File: config.mk
export PLATFORM = asap7
export DESIGN_NAME = periph_bus_master
export DESIGN_NICKNAME = d
export VERILOG_FILES = /design/src/rtl/periph_bus_pkg.sv /design/src/rtl/periph_bus_master.sv
export SDC_FILE = /design/constraint.sdc
export NUM_CORES = 1
export LEC_CHECK = 0
export BUFFER_PORTS_ARGS = -buffer_cell BUFx2_ASAP7_75t_R
export CORE_UTILIZATION = 50
export CORNER = WC
export CTS_BUF_LIST = BUFx16f_ASAP7_75t_R
export DETAILED_ROUTE_END_ITERATION = 6
export PLACE_DENSITY = 0.8
export SYNTH_ARGS = -nofsm -noshare
export SYNTH_HDL_FRONTEND = slang
export SYNTH_SLANG_ARGS = --single-unit
File: constraint.sdc
# times in ps, capacitances in fF
create_clock -name clk -period 420 [get_ports clk]
set_input_delay 42 -clock clk [delete_from_list [all_inputs] [get_ports clk]]
set_output_delay 42 -clock clk [all_outputs]
set_load 1 [all_outputs]
File: src/rtl/periph_bus_pkg.sv
// Shared definitions for the peripheral bus master: FSM states, default
// widths and the register map offsets of the attached peripheral block.
package periph_bus_pkg;

  typedef enum logic [1:0] {
    ST_IDLE,
    ST_ACCESS,
    ST_RESP
  } state_t;

  localparam int DEF_ADDR_W = 8;
  localparam int DEF_DATA_W = 32;

  localparam logic [7:0] REG_TIME      = 8'h00;
  localparam logic [7:0] REG_PRESCALER = 8'h04;
  localparam logic [7:0] REG_IENABLE   = 8'h08;
  localparam logic [7:0] REG_IPENDING  = 8'h0C;
  localparam logic [7:0] REG_TIMECMP0  = 8'h10;

endpackage

File: src/rtl/periph_bus_master.sv
// Single-outstanding peripheral bus master. A host request is latched in
// IDLE, driven onto the peripheral bus for the whole ACCESS phase until the
// responder signals ready (or the wait budget expires), and reported back as
// a one-cycle response strobe in RESP.
module periph_bus_master
  import periph_bus_pkg::*;
#(
  parameter int ADDR_W  = DEF_ADDR_W,
  parameter int DATA_W  = DEF_DATA_W,
  parameter int TIMEOUT = 16
) (
  input  logic              clk,
  input  logic              rst,
  input  logic              req_valid,
  output logic              req_ready,
  input  logic              req_we,
  input  logic [ADDR_W-1:0] req_addr,
  input  logic [DATA_W-1:0] req_wdata,
  output logic              rsp_valid,
  output logic [DATA_W-1:0] rsp_rdata,
  output logic              rsp_err,
  output logic              rsp_timeout,
  output logic              cs,
  output logic [ADDR_W-1:0] addr,
  output logic              rw,
  output logic [DATA_W-1:0] wdata,
  input  logic [DATA_W-1:0] rdata,
  input  logic              ready,
  input  logic              error
);

  // A zero TIMEOUT still needs a one-bit counter to keep widths legal.
  localparam int CNT_W = (TIMEOUT > 0) ? $clog2(TIMEOUT + 1) : 1;
  localparam logic [CNT_W-1:0] CNT_LAST = (TIMEOUT > 0) ? CNT_W'(TIMEOUT - 1) : '0;
  localparam logic [CNT_W-1:0] CNT_MAX  = '1;

  state_t              r_state;
  state_t              w_state_nxt;
  logic                r_we;
  logic [ADDR_W-1:0]   r_addr;
  logic [DATA_W-1:0]   r_wdata;
  logic [CNT_W-1:0]    r_cnt;
  logic [DATA_W-1:0]   r_rsp_rdata;
  logic                r_rsp_err;
  logic                r_rsp_timeout;
  logic                w_accept;
  logic                w_done;
  logic                w_timeout;

  // Next-state and bus/handshake outputs; ready wins over an expiring timeout.
  always_comb begin
    w_state_nxt = r_state;
    req_ready   = 1'b0;
    cs          = 1'b0;
    rw          = 1'b0;
    rsp_valid   = 1'b0;
    w_accept    = 1'b0;
    w_done      = 1'b0;
    w_timeout   = 1'b0;
    case (r_state)
      ST_IDLE: begin
        req_ready = 1'b1;
        if (req_valid) begin
          w_accept    = 1'b1;
          w_state_nxt = ST_ACCESS;
        end
      end
      ST_ACCESS: begin
        cs = 1'b1;
        rw = r_we;
        if (ready) begin
          w_done      = 1'b1;
          w_state_nxt = ST_RESP;
        end else if ((TIMEOUT > 0) && (r_cnt == CNT_LAST)) begin
          w_timeout   = 1'b1;
          w_state_nxt = ST_RESP;
        end
      end
      ST_RESP: begin
        rsp_valid   = 1'b1;
        w_state_nxt = ST_IDLE;
      end
      default: w_state_nxt = ST_IDLE;
    endcase
  end

  // State register.
  always_ff @(posedge clk) begin
    if (!rst) r_state <= ST_IDLE;
    else      r_state <= w_state_nxt;
  end

  // Request latch; these values stay on addr/wdata after the access ends.
  always_ff @(posedge clk) begin
    if (!rst) begin
      r_we    <= 1'b0;
      r_addr  <= '0;
      r_wdata <= '0;
    end else if (w_accept) begin
      r_we    <= req_we;
      r_addr  <= req_addr;
      r_wdata <= req_wdata;
    end
  end

  // Saturating wait-cycle counter, cleared on every new access.
  always_ff @(posedge clk) begin
    if (!rst) begin
      r_cnt <= '0;
    end else if (w_accept) begin
      r_cnt <= '0;
    end else if ((r_state == ST_ACCESS) && !ready && (r_cnt != CNT_MAX)) begin
      r_cnt <= r_cnt + 1'b1;
    end
  end

  // Response registers, held until the next completion or timeout.
  always_ff @(posedge clk) begin
    if (!rst) begin
      r_rsp_rdata   <= '0;
      r_rsp_err     <= 1'b0;
      r_rsp_timeout <= 1'b0;
    end else if (w_done) begin
      r_rsp_rdata   <= (r_we || error) ? '0 : rdata;
      r_rsp_err     <= error;
      r_rsp_timeout <= 1'b0;
    end else if (w_timeout) begin
      r_rsp_rdata   <= '0;
      r_rsp_err     <= 1'b1;
      r_rsp_timeout <= 1'b1;
    end
  end

  assign addr        = r_addr;
  assign wdata       = r_wdata;
  assign rsp_rdata   = r_rsp_rdata;
  assign rsp_err     = r_rsp_err;
  assign rsp_timeout = r_rsp_timeout;

endmodule

File: asap7_excerpts/config.mk
# Excerpt of asap7/config.mk
# The design's config.mk overrides what is set with ?=.
export DONT_USE_CELLS          = *x1p*_ASAP7* *xp*_ASAP7*
export DONT_USE_CELLS          += SDF* ICG*
export MIN_ROUTING_LAYER       ?= M2
export MIN_CLK_ROUTING_LAYER   ?= M4
export MAX_ROUTING_LAYER       ?= M7
File: asap7_excerpts/tech.lef
# Excerpt of asap7/lef/asap7_tech_1x_201209.lef
LAYER M2
  TYPE ROUTING ;
  DIRECTION HORIZONTAL ;
  WIDTH 0.018 ;
  PITCH 0.045 0.036 ;
END M2
LAYER M3
  TYPE ROUTING ;
  DIRECTION VERTICAL ;
  PITCH 0.036 ;
  WIDTH 0.018 ;
END M3
LAYER M4
  TYPE ROUTING ;
  DIRECTION HORIZONTAL ;
  PITCH 0.048 ;
  WIDTH 0.024 ;
END M4
LAYER M5
  TYPE ROUTING ;
  DIRECTION VERTICAL ;
  PITCH 0.048 ;
  WIDTH 0.024 ;
END M5
LAYER M6
  TYPE ROUTING ;
  DIRECTION HORIZONTAL ;
  PITCH 0.064 ;
  WIDTH 0.032 ;
END M6
LAYER M7
  TYPE ROUTING ;
  DIRECTION VERTICAL ;
  PITCH 0.064 ;
  WIDTH 0.032 ;
  TYPE ROUTING ;
  DIRECTION VERTICAL ;
END M7
# Excerpt of asap7/lef/asap7sc7p5t_28_R_1x_220121a.lef
SITE asap7sc7p5t
  CLASS CORE ;
  SIZE 0.054 BY 0.270 ;
END asap7sc7p5t
File: asap7_excerpts/setRC.tcl
# Excerpt of asap7/setRC.tcl
# kohm/um and fF/um, for estimates until the routed wires are extracted.
set_layer_rc -layer M2 -resistance 4.62311E-02 -capacitance 1.84542E-01
set_layer_rc -layer M3 -resistance 3.63251E-02 -capacitance 1.53955E-01
set_layer_rc -layer M4 -resistance 2.03083E-02 -capacitance 1.89434E-01
set_layer_rc -layer M5 -resistance 1.93005E-02 -capacitance 1.71593E-01
set_layer_rc -layer M6 -resistance 1.18619E-02 -capacitance 1.76146E-01
set_layer_rc -layer M7 -resistance 1.25311E-02 -capacitance 1.47030E-01
set_wire_rc -signal -resistance 3.23151E-02 -capacitance 1.73323E-01
set_wire_rc -clock -resistance 5.13971E-02 -capacitance 1.44549E-01
File: asap7_excerpts/cells.lib
/* An excerpt, not the whole library; the values are those that the flow read. Cells: for some kinds
   of gate, the type with the most total area after synthesis of the first run. It also covers part
   of the worst setup path after layout of the first run. Delay tables are given for some arcs of
   that path, cut to the rows and columns near its slews and loads. Of an arc's conditions, only
   those that set its delay on the path are kept. The other tables are samples, cut to their first
   index points. All files have the units and conditions of the first. Everything else is left out.
   */
/* asap7/lib/NLDM/asap7sc7p5t_INVBUF_RVT_SS_nldm_220122.lib.gz */
library (asap7sc7p5t_INVBUF_RVT_SS_nldm_211120) {
  delay_model : table_lookup;
  capacitive_load_unit (1,ff);
  leakage_power_unit : "1pW";
  time_unit : "1ps";
  voltage_unit : "1V";
  input_threshold_pct_fall : 50;
  input_threshold_pct_rise : 50;
  nom_temperature : 100;
  nom_voltage : 0.63;
  output_threshold_pct_fall : 50;
  output_threshold_pct_rise : 50;
  slew_lower_threshold_pct_fall : 10;
  slew_lower_threshold_pct_rise : 10;
  slew_upper_threshold_pct_fall : 90;
  slew_upper_threshold_pct_rise : 90;
  operating_conditions (PVT_0P63V_100C) {
    process : 1;
    temperature : 100;
    voltage : 0.63;
  }
  lu_table_template (delay_template_7x7_x1) {
    variable_1 : input_net_transition;
    variable_2 : total_output_net_capacitance;
  }
  cell (BUFx2_ASAP7_75t_R) {
    area : 0.0729;
    leakage_power () {
      value : 1885.9;
    }
    pin (Y) {
      direction : output;
      function : "A";
    }
    pin (A) {
      direction : input;
      capacitance : 0.5065;
    }
  }
  cell (INVx1_ASAP7_75t_R) {
    area : 0.04374;
    leakage_power () {
      value : 707.158;
    }
    pin (Y) {
      direction : output;
      function : "!A";
      timing () {
        related_pin : "A";
        timing_sense : negative_unate;
        timing_type : combinational;
        cell_rise (delay_template_7x7_x1) {
          index_1 ("40, 80");
          index_2 ("2.88, 5.76, 11.52");
          values ( \
            "36.9058, 55.3468, 92.0173", \
            "49.924, 70.5385, 107.323" \
          );
        }
      }
    }
    pin (A) {
      direction : input;
      capacitance : 0.578766;
    }
  }
}
/* asap7/lib/NLDM/asap7sc7p5t_OA_RVT_SS_nldm_211120.lib.gz */
library (asap7sc7p5t_OA_RVT_SS_nldm_211120) {
  lu_table_template (delay_template_7x7_x1) {
    variable_1 : input_net_transition;
    variable_2 : total_output_net_capacitance;
  }
  power_lut_template (power_template_7x7_x1) {
    variable_1 : input_transition_time;
    variable_2 : total_output_net_capacitance;
  }
  cell (OA211x2_ASAP7_75t_R) {
    area : 0.11664;
    leakage_power () {
      value : 2244.72;
    }
    pin (Y) {
      direction : output;
      function : "(A1 * B * C) + (A2 * B * C)";
      internal_power () {
        related_pin : "C";
        when : "(!A1 * A2 * B)";
        rise_power (power_template_7x7_x1) {
          index_1 ("5, 10, 20");
          index_2 ("1.44, 2.88, 5.76");
          values ( \
            "0.144204, 0.147983, 0.153356", \
            "0.143526, 0.147316, 0.152739", \
            "0.142332, 0.146423, 0.15177" \
          );
        }
      }
    }
    pin (A1) {
      direction : input;
      capacitance : 0.452518;
    }
    pin (A2) {
      direction : input;
      capacitance : 0.481403;
    }
    pin (B) {
      direction : input;
      capacitance : 0.364942;
    }
    pin (C) {
      direction : input;
      capacitance : 0.375156;
    }
  }
  cell (OA33x2_ASAP7_75t_R) {
    area : 0.1458;
    pin (Y) {
      direction : output;
      function : "(A1 * B1) + (A1 * B2) + (A1 * B3) + (A2 * B1) + (A2 * B2) + (A2 * B3) + (A3 * B1) + (A3 * B2) + (A3 * B3)";
      timing () {
        related_pin : "B1";
        timing_sense : positive_unate;
        timing_type : combinational;
        when : "(A1 * !A2 * !A3 * !B2 * !B3)";
        cell_rise (delay_template_7x7_x1) {
          index_1 ("80, 160, 320");
          index_2 ("1.44, 2.88");
          values ( \
            "60.1689, 66.3197", \
            "77.1181, 83.5703", \
            "100.24, 107.316" \
          );
        }
      }
    }
    pin (A1) {
      direction : input;
      capacitance : 0.47547;
    }
    pin (A2) {
      direction : input;
      capacitance : 0.447283;
    }
    pin (A3) {
      direction : input;
      capacitance : 0.509;
    }
    pin (B1) {
      direction : input;
      capacitance : 0.507334;
    }
    pin (B2) {
      direction : input;
      capacitance : 0.487607;
    }
    pin (B3) {
      direction : input;
      capacitance : 0.543279;
    }
  }
}
/* asap7/lib/NLDM/asap7sc7p5t_SEQ_RVT_SS_nldm_220123.lib */
library (asap7sc7p5t_SEQ_RVT_SS_nldm_220123) {
  lu_table_template (delay_template_7x7) {
    variable_1 : input_net_transition;
    variable_2 : total_output_net_capacitance;
  }
  power_lut_template (passive_power_template_7x1) {
    variable_1 : input_transition_time;
  }
  cell (DFFHQNx1_ASAP7_75t_R) {
    area : 0.2916;
    leakage_power () {
      value : 3148.24;
    }
    pin (QN) {
      direction : output;
      function : "IQN";
      timing () {
        related_pin : "CLK";
        timing_sense : non_unate;
        timing_type : rising_edge;
        cell_fall (delay_template_7x7) {
          index_1 ("5, 10, 20, 40");
          index_2 ("1.44, 2.88, 5.76, 11.52");
          values ( \
            "77.2515, 90.3294, 109.369, 140.568", \
            "79.0601, 92.1511, 111.196, 142.39", \
            "82.6789, 95.7604, 114.813, 145.952", \
            "89.5065, 102.591, 121.647, 152.842" \
          );
        }
      }
    }
    pin (CLK) {
      direction : input;
      capacitance : 0.446638;
      internal_power () {
        when : "(!D * !QN)";
        fall_power (passive_power_template_7x1) {
          index_1 ("5, 10");
          values ( \
            "0.451302, 0.449199" \
          );
        }
      }
    }
    pin (D) {
      direction : input;
      capacitance : 0.524726;
    }
    ff (IQN,IQNN) {
      clocked_on : "CLK";
      next_state : "!D";
    }
  }
}
/* asap7/lib/NLDM/asap7sc7p5t_SIMPLE_RVT_SS_nldm_211120.lib.gz */
library (asap7sc7p5t_SIMPLE_RVT_SS_nldm_211120) {
  lu_table_template (delay_template_7x7_x1) {
    variable_1 : input_net_transition;
    variable_2 : total_output_net_capacitance;
  }
  cell (AND5x2_ASAP7_75t_R) {
    area : 0.2916;
    pin (Y) {
      direction : output;
      function : "(A * B * C * D * E)";
      timing () {
        related_pin : "C";
        timing_sense : positive_unate;
        timing_type : combinational;
        cell_rise (delay_template_7x7_x1) {
          index_1 ("40, 80");
          index_2 ("11.52, 23.04");
          values ( \
            "99.7352, 137.756", \
            "107.408, 145.431" \
          );
        }
      }
    }
    pin (A) {
      direction : input;
      capacitance : 0.930814;
    }
    pin (B) {
      direction : input;
      capacitance : 0.885103;
    }
    pin (C) {
      direction : input;
      capacitance : 0.912315;
    }
    pin (D) {
      direction : input;
      capacitance : 0.881985;
    }
    pin (E) {
      direction : input;
      capacitance : 0.86807;
    }
  }
  cell (NOR2x2_ASAP7_75t_R) {
    area : 0.1458;
    pin (Y) {
      direction : output;
      function : "(!A * !B)";
      timing () {
        related_pin : "B";
        timing_sense : negative_unate;
        timing_type : combinational;
        cell_fall (delay_template_7x7_x1) {
          index_1 ("20, 40, 80");
          index_2 ("1.44, 2.88");
          values ( \
            "15.6109, 19.4243", \
            "20.764, 25.9905", \
            "28.0662, 35.3628" \
          );
        }
      }
    }
    pin (A) {
      direction : input;
      capacitance : 1.81013;
    }
    pin (B) {
      direction : input;
      capacitance : 1.92722;
    }
  }
}
The excerpt's cells in the synthesized netlist of the first run
{ "synth_cells_by_type": {"columns": ["lib_cell", "n", "total_area_um2"], "rows": [
  ["DFFHQNx1", 82, 23.911],
  ["OA211x2", 43, 5.016],
  ["INVx1", 113, 4.943],
  ["BUFx2", 64, 4.666],
  ["OA33x2", 32, 4.666],
  ["NOR2x2", 30, 4.374],
  ["AND5x2", 1, 0.292],
  ["other types (17)", 91, 8.486],
  ["total", 456, 56.352]
]} }

Slew, load and delay along the final worst setup path of the first run
With extracted wires. A load is pins plus wire; the timer also models wire resistance, so a delay can differ from the table's value at that load.
{ "layout_launch": {"path_kind": "register -> register", "launch_clk_at_ps": 64.3} }
{ "layout_path_arcs": {"columns": ["lib_cell", "arc", "edge_in_out", "wire_delay_in_ps", "input_slew_ps", "load_fF", "cell_delay_ps"], "rows": [
  ["DFFHQNx1", "CLK to QN", "rise to fall", 0.0, 15.2, 4.36, 103.6],
  ["INVx1", "A to Y", "fall to rise", 0.3, 71.8, 2.91, 47.4],
  ["AND5x2", "C to Y", "rise to rise", 0.3, 58.4, 21.81, 134.9],
  ["OA33x2", "B1 to Y", "rise to rise", 4.2, 176.7, 2.11, 82.5],
  ["NOR2x2", "B to Y", "rise to fall", 0.2, 29.3, 0.79, 16.0]
]} }
{ "layout_path_end": {"t_arrival_ps": 453.6, "required_time_ps": 472.8, "slack_ps": 19.2} }

==> summary.txt, run 1 <==
GRT
  – First-pass GRT wire length: around 1.9 mm
  – Vias in the first global route: between 4,000 and 5,000
  – Grt M4 use: about 5.9%
  – M3 Use GR: 15.52%
  – GRT Total Usage: slightly below 9%
  – Largest net degree at the start of global routing: 50
  – Total grt overflow: 0
  – M2 Use GR: between 10% and 20%
  – GRT Max-Usage Layer: M2

Logic synthesis
  – Synth warn: 1
  – Synth Cell Area: around 56 um2
  – Adder-Cell Fraction of Synth Area: 0%
  – Synth area leader: DFFHQNx1
  – XOR/XNOR Fraction of Synth Area: 0%
  – Seq/Total Area, Yosys: 42.43%
  – Top post-synthesis cells by area: DFFHQNx1 42%, OA211x2 8.9%, INVx1 8.8%
  – Simple-Gate Fraction of Synth Area: between 10% and 20%
  – Post-synthesis compound-gate area fraction: between 20% and 30%
  – Seq cells post-synth: 82
  – Share of the synthesized area in the top cell type: 42.43%
  – Async SR Flop Fraction: 0%
  – Synth Area per Inst: 0.1236 um2
  – Net Count, Synth: between 500 and 600
  – Most common cell in the synthesized netlist: INVx1
  – Library cells used by synthesis: 24
  – Post-Syn Instances: about 460
  – Synth top cells by count: 113 x INVx1, 82 x DFFHQNx1, 64 x BUFx2
  – Largest family of logic cells by synthesized area: compound AO/OA/AOI/OAI gates
  – Top FF cell, synth: DFFHQNx1

Worst setup path
  – Register-to-register setup slack: between 15 and 20 ps
  – Crit path arrival time: approximately 450 ps
  – Worst EP required: between 400 and 500 ps
  – Slowest-stage cell, CP: AND5x2
  – Crit path cell chain: INVx1, AND5x2, OA33x2, NOR2x2
  – Reg-to-reg endpoint: rsp_rdata[30]$_SDFFE_PN0P_
  – Worst R2R Start: r_state[0]$_SDFFE_PN0P_
  – Max stage delay on crit path: 135 ps
  – Setup crit end kind: flip-flop
  – Worst Reg-to-Reg Cells: 4
  – Startpoint types: flip-flop
  – Crit Path Max Fanout: 33
  – Worst Setup Path Type: flip-flop to flip-flop

Worst hold path
  – Hold crit path type: input port to flip-flop
  – Min-delay src: req_wdata[12]
  – Hold path cells: 2
  – Hold Crit Endpoint: wdata[12]$_SDFFE_PN0P_

Power and ir drop
  – Register share of total power: a little over two fifths
  – Pwr Density: roughly 6800 mW/mm2
  – Switching Fraction: around a quarter
  – NetSw: approximately 110 uW
  – Gate power share: 16.2%
  – P_leak: 0.8974 uW
  – Clk network pwr share: roughly two fifths
  – Worst vdd rail ir drop: roughly 3.7 mV
  – Cell Int Power: around 350 uW

Clock network
  – CTS root buf: BUFx16f
  – H-Tree Depth: 3
  – CTS tree: built
  – Clk buf depth: 2
  – CTS Sinks: 82
  – Reg clk slew, reported paths: 15 ps
  – Buffer count from post-CTS setup fixing: 0
  – CTS buffer count: 9
  – Later-pin clock latency in the skew report: 64 ps

Drt
  – Antenna Nets Post-Route: 0
  – Via density: ~6.6
  – Routed len/inst: roughly 1.8 um
  – DRT Wirelength: about 1.2 mm
  – DRT Pass-1 Iters: 4
  – Routed via count: 4,200
  – DRC violations left: 0
  – 1st-iter DRT viols: between 100 and 150

Timing
  – Setup TNS: 0 ps
  – Final Skew: about 4.2 ps
  – Tcrit/Tclk final: roughly 95%
  – Final setup fails: 0
  – Worst Tran Pin Value: 176.7 ps
  – Slew margin rel.: about 45%
  – F_max: approximately 2500 MHz
  – Slew Limit Fails: 0
  – RSZ-0062 raised after global routing: false
  – Min cycle time layout: approximately 400 ps
  – Final hold vios: 0

Floorplan
  – Core ar.: 111.5 um2
  – Ports: 156
  – Die W: between 10 and 15 um
  – Initial cell density of the core: around half
  – Die Area: about 160 um2
  – Placement Rows: 39
  – Die Y: 12.62 um

Placement
  – DPL Wire Length: between 800 and 900 um
  – IO buf count: between 150 and 200
  – Placed cell area: approximately 65 um2
  – Gp weighted congestion: 0.5519
  – Placed insts: between 600 and 700

Finish
  – Layout net count: between 600 and 700
  – Final std cell area, no fill: 68.23 um2
  – Area occupied by registers: between 20 and 25 um2
  – Share of layout cells above drive strength 1: between 50% and 60%
  – # diodes: 0
  – Final core occ: about three fifths
  – Footprint of the multi-input gates: 21.48 um2
  – Area Growth Syn to Fin: 21.09%
  – Final std cells w/o fill: around 640
  – Fillers: around 560

Job
  – Max-Cap Viols: 0

Run status
  – Status: finished, final reports clean
[worst max path at each step]
stage / from / end / depth (start not counted) / slack (ps)
3_3_place_gp: r_state[1]$_SDFFE_PN0P_ / rsp_rdata[22]$_SDFFE_PN0P_ / 4 / 22
2_1_floorplan: r_state[1]$_SDFFE_PN0P_ / rsp_rdata[1]$_SDFFE_PN0P_ / 5 / 65
6_report: r_state[0]$_SDFFE_PN0P_ / rsp_rdata[30]$_SDFFE_PN0P_ / 4 / 19
5_1_grt: r_state[0]$_SDFFE_PN0P_ / rsp_rdata[30]$_SDFFE_PN0P_ / 4 / 4
4_1_cts: r_state[1]$_SDFFE_PN0P_ / req_ready / 3 / 14
3_5_place_dp: r_state[1]$_SDFFE_PN0P_ / rsp_rdata[11]$_SDFFE_PN0P_ / 4 / 15
[power by group through the flow]
stage	clock (uW)	combinational, uW	sequential [uW]
finish	187	74.9	201
global route	196	78.7	201
CTS	189	74.9	201
detailed placement	0	74.6	205
global placement	0	73.8	205
floorplan	0	59.1	205
[per-layer routing]
layer	up-vias	part of all wire, %	wire, um
M1	1667	-	-
M2	2145	37	441
M3	319	44	514
M4	67	15	178
M5	2	3.8	45
M6	0	0	0
M7	-	0	0
[cells in the final DEF (no fill, tap or decap)]
master    netlist  routed
AND5x2          1       1
AND3x1          3       3
OR4x2           1       1
BUFx16f         0       9
NOR2x1          6       6
OA33x2         32      32
INVx3           0       2
NOR3x1          1       1
AND4x1          4       4
BUFx3          11       3
DFFHQNx1       82      82
OA21x2          2       2
BUFx6f          3       2
INVx2           1       4
OA211x2        43      43
NAND2x1         2       2
OAI21x1         4       4
INVx1         113     114
NOR2x2         30      30
AND2x2          3       3
OR2x2           1       1
AND2x4          1       1
OR4x1           1       2
BUFx2          64     160
BUFx4           0       1
OR3x1           6       6
AO21x1         41      41
[cells by family after synthesis]
| kind of cell | Yosys count |
|---|---|
| buffers and inverters | 192 |
| and+or+nand+nor | 60 |
| DFF | 82 |
| AOI/OAI and AO/OA | 122 |
[metrics by stage]
stage | hold WS (ps) | setup slack (ps) | power [uW]
global route | 25.65 | 3.686 | 476.1
detailed placement | 97.29 | 15.47 | 279.9
floorplan | 70.05 | 64.73 | 263.9
CTS | 26.31 | 14.25 | 465.2
global placement | 96.32 | 22.03 | 278.9
finish | 28.73 | 19.23 | 463.1
[registers in the layout, indices dropped and copies added, names as in the netlist]
register and flops:
addr 8, r_cnt 5, r_state 2, r_we 1, rsp_err 1, rsp_rdata 32
rsp_timeout 1, wdata 32
[worst max-delay path: cells and delay by family (launching register included)]
family	cells	cell delay, ps
buffers and inverters	1	47
AO/OA/AOI/OAI	1	82
AND/OR/NAND/NOR	2	151
flip-flops	1	104
[what timing repair did]
action,4_1_cts,5_1_grt
setup endpoints to repair,0,4
resized for setup,0,1
hold buffers,0,0
[final cells by class]
type,count,share of cell area (%)
tap,78,3.333
clock buffer,9,4.231
timing repair buffer,166,18.06
inverter,114,7.372
multi-input combinational,183,31.47
clock inverter,6,0.4915
sequential,82,35.04
Power figures use the tool's default switching activity.
==> inputs of run 2 (changes only) <==
--- a/config.mk
+++ b/config.mk
@@ -6,6 +6,8 @@
 export NUM_CORES = 1
 export LEC_CHECK = 0
 export BUFFER_PORTS_ARGS = -buffer_cell BUFx2_ASAP7_75t_R
+export CORE_ASPECT_RATIO = 1.5
+export CORE_MARGIN = 1.5
 export CORE_UTILIZATION = 50
 export CORNER = WC
 export CTS_BUF_LIST = BUFx16f_ASAP7_75t_R
==> run 2 against run 1 <==
Effect of this change: global-route usage down 0.81 points; sequential power about the same; maximum frequency up 0.37%; combinational power increased by 0.5%; core utilization grew 1.7 points; critical path depth unchanged; die area increased by 17%; critical path type is now flip-flop to output pin.
==> summary.txt, run 2 (synthesized netlist as in run 1, its figures left out) <==
Timing
  – Worst Tran Pin Value: 204.2 ps (+27.45 ps)
  – Final setup fails: 0 (unchanged)
  – Slew margin rel.: 36.19% (-8.6 points)
  – Worst hold slack: 21.75 ps (-6.986 ps)
  – Min cycle time layout: 399.3 ps (-1.466 ps)
  – Final hold vios: 0 (unchanged)
  – F_max: 2504 MHz (+0.37%)
  – Setup ws final: 20.69 ps (+1.466 ps)
  – Setup TNS: 0 ps (unchanged)
  – Tcrit/Tclk final: 95.07% (-0.35 points)
  – RSZ-0062 raised after global routing: false
  – Slew Limit Fails: 0 (unchanged)
  – Final Skew: 6.788 ps (+2.619 ps)

GRT
  – Total grt overflow: 0 (unchanged)
  – First-pass GRT wire length: 1.972 mm (+5.5%)
  – GRT Total Usage: 8.000% (-0.81 points)
  – Largest net degree at the start of global routing: 49 (-2.0%)
  – Vias in the first global route: 4,002 (-1.1%)

Drt
  – Wire length on M2: 437 um (-0.91%)
  – DRC violations left: 0 (unchanged)
  – 1st-iter DRT viols: 163 (+33%)
  – Max Used Layer: M5
  – DRT Pass-1 Iters: 4 (unchanged)
  – Routed wl M3: 586 um (+14%)
  – Antenna Nets Post-Route: 0 (unchanged)
  – DRT Wirelength: 1.260 mm (+6.8%)
  – Routed via count: 4,280 (+1.9%)
  – Via density: 6.524 (-0.89%)
  – M4 wire len: 175 um (-1.7%)
  – Routed len/inst: 1.921 um (+3.8%)

Job
  – Max-Cap Viols: 0 (unchanged)

Placement
  – Gp weighted congestion: 0.5415 (-1.9%)
  – IO buf count: 155 (unchanged)
  – DPL Wire Length: 946.9 um (+10%)
  – Pre-CTS setup slack: 40.71 ps (+25.24 ps)

Clock network
  – CTS root buf: BUFx16f
  – Post-cts sizing count: 0 (unchanged)
  – Buffer count from post-CTS setup fixing: 0 (unchanged)
  – Clk buf depth: 2 (unchanged)
  – CTS Sinks: 82 (unchanged)
  – Later-pin clock latency in the skew report: 66 ps (+2 ps)
  – Reg clk slew, reported paths: 15 ps (about the same)
  – H-Tree Depth: 3 (unchanged)
  – CTS tree: built
  – CTS buffer count: 9 (unchanged)
  – Hold buffer count at cts: 0 (unchanged)

Floorplan
  – Die W: 11.67 um (-7.5%)
  – Core ar.: 109.6 um2 (-1.6%)
  – Placement Rows: 47 (+21%)
  – Ports: 156 (unchanged)
  – Initial cell density of the core: 51.40% (+0.83 points)
  – Die Y: 16.00 um (+27%)
  – Die Area: 186.7 um2 (+17%)

Run status
  – Status: finished, final reports clean

Worst setup path
  – CP bufs+invs: 3 (+2)
  – Crit path arrival time: 357 ps (-96 ps)
  – Crit path cell chain: BUFx2, AND2x4, BUFx5, BUFx2
  – Max stage delay on crit path: 84 ps (-51 ps)
  – Register-to-register setup slack: 39 ps (+20 ps)
  – Top delay family on crit path: buffers and inverters
  – Worst Reg-to-Reg Cells: 3 (-1)
  – Setup crit end kind: output pin
  – Reg-to-reg endpoint: rsp_rdata[19]$_SDFFE_PN0P_
  – Slowest-stage cell, CP: DFFHQNx1
  – Worst R2R Start: r_state[0]$_SDFFE_PN0P_
  – CP dominant cell by count: BUFx2
  – Worst Setup Path Type: flip-flop to output pin
  – Crit Path Max Fanout: 42 (+27%)
  – Worst EP required: 378 ps (-95 ps)
  – Startpoint types: flip-flop

Finish
  – Share of layout cells above drive strength 1: 53.20% (+0.52 points)
  – Fillers: 568 (+2.2%)
  – Final core occ: 62.90% (+1.7 points)
  – Most frequent cells in the layout: 162 x BUFx2, 113 x INVx1, 82 x DFFHQNx1
  – Area Growth Syn to Fin: 22.38%
  – Commonest non-fill, non-tap cell in the layout: BUFx2
  – Layout net count: 637 (+0.47%)
  – # diodes: 0 (unchanged)

Worst hold path
  – Min-delay src: rst
  – Hold crit path type: input port to flip-flop
  – Hold path cells: 2 (unchanged)
  – Hold Crit Endpoint: r_state[1]$_SDFFE_PN0P_

Power and ir drop
  – Pwr Density: 6732 mW/mm2 (-0.81%)
  – P_leak: 0.9076 uW (+1.1%)
  – Worst vdd rail ir drop: 2.451 mV (-34%)
run 2: cell count changes in the layout (fill, tap and decap cells not counted):
cell	change
INVx1	-1
OR4x1	-1
BUFx5	+3
INVx2	-1
BUFx2	+2
BUFx4	-1
INVx3	+1
run 2: per-layer routing:
layer	vias up	global-route usage, %
M7	-	0
M6	0	0
M5	0	3.058
M3	343	15.21
M2	2203	16.23
M1	1669	-
M4	65	4.770
run 2: power breakdown:
part / switching, uW / internal [uW] / total, uW
Clock: 70.7 / 117 / 188
Combinational: 35.8 / 39.0 / 75.3
Sequential: 3.27 / 197 / 201
run 2: area by class of cell:
cell class / instances / area [um2] / share of cell area (%)
inverter: 114 / 5.030 / 7.294
sequential: 82 / 23.91 / 34.67
clock buffer: 9 / 2.887 / 4.186
clock inverter: 5 / 0.3062 / 0.4440
tap: 94 / 2.741 / 3.975
timing repair buffer: 170 / 12.71 / 18.44
multi-input combinational: 182 / 21.37 / 30.99
run 2: metrics by stage:
step,cell area (um2),total power (uW),instances
after floorplan,56.35,263.9,456
after global placement,65.77,279.5,642
after detailed placement,65.77,280.6,642
after CTS,68.96,467.1,656
after global routing,68.96,475.7,656
final,68.96,464.3,656
run 2: worst max path at each step:
stage	startpoint	end	depth (start not counted)
after floorplan	r_state[1]$_SDFFE_PN0P_	rsp_rdata[1]$_SDFFE_PN0P_	5
after global placement	r_state[0]$_SDFFE_PN0P_	rsp_rdata[29]$_SDFFE_PN0P_	3
after detailed placement	r_state[0]$_SDFFE_PN0P_	rsp_rdata[19]$_SDFFE_PN0P_	3
after CTS	r_state[1]$_SDFFE_PN0P_	req_ready	4
after global routing	r_state[1]$_SDFFE_PN0P_	req_ready	4
final	r_state[1]$_SDFFE_PN0P_	req_ready	4
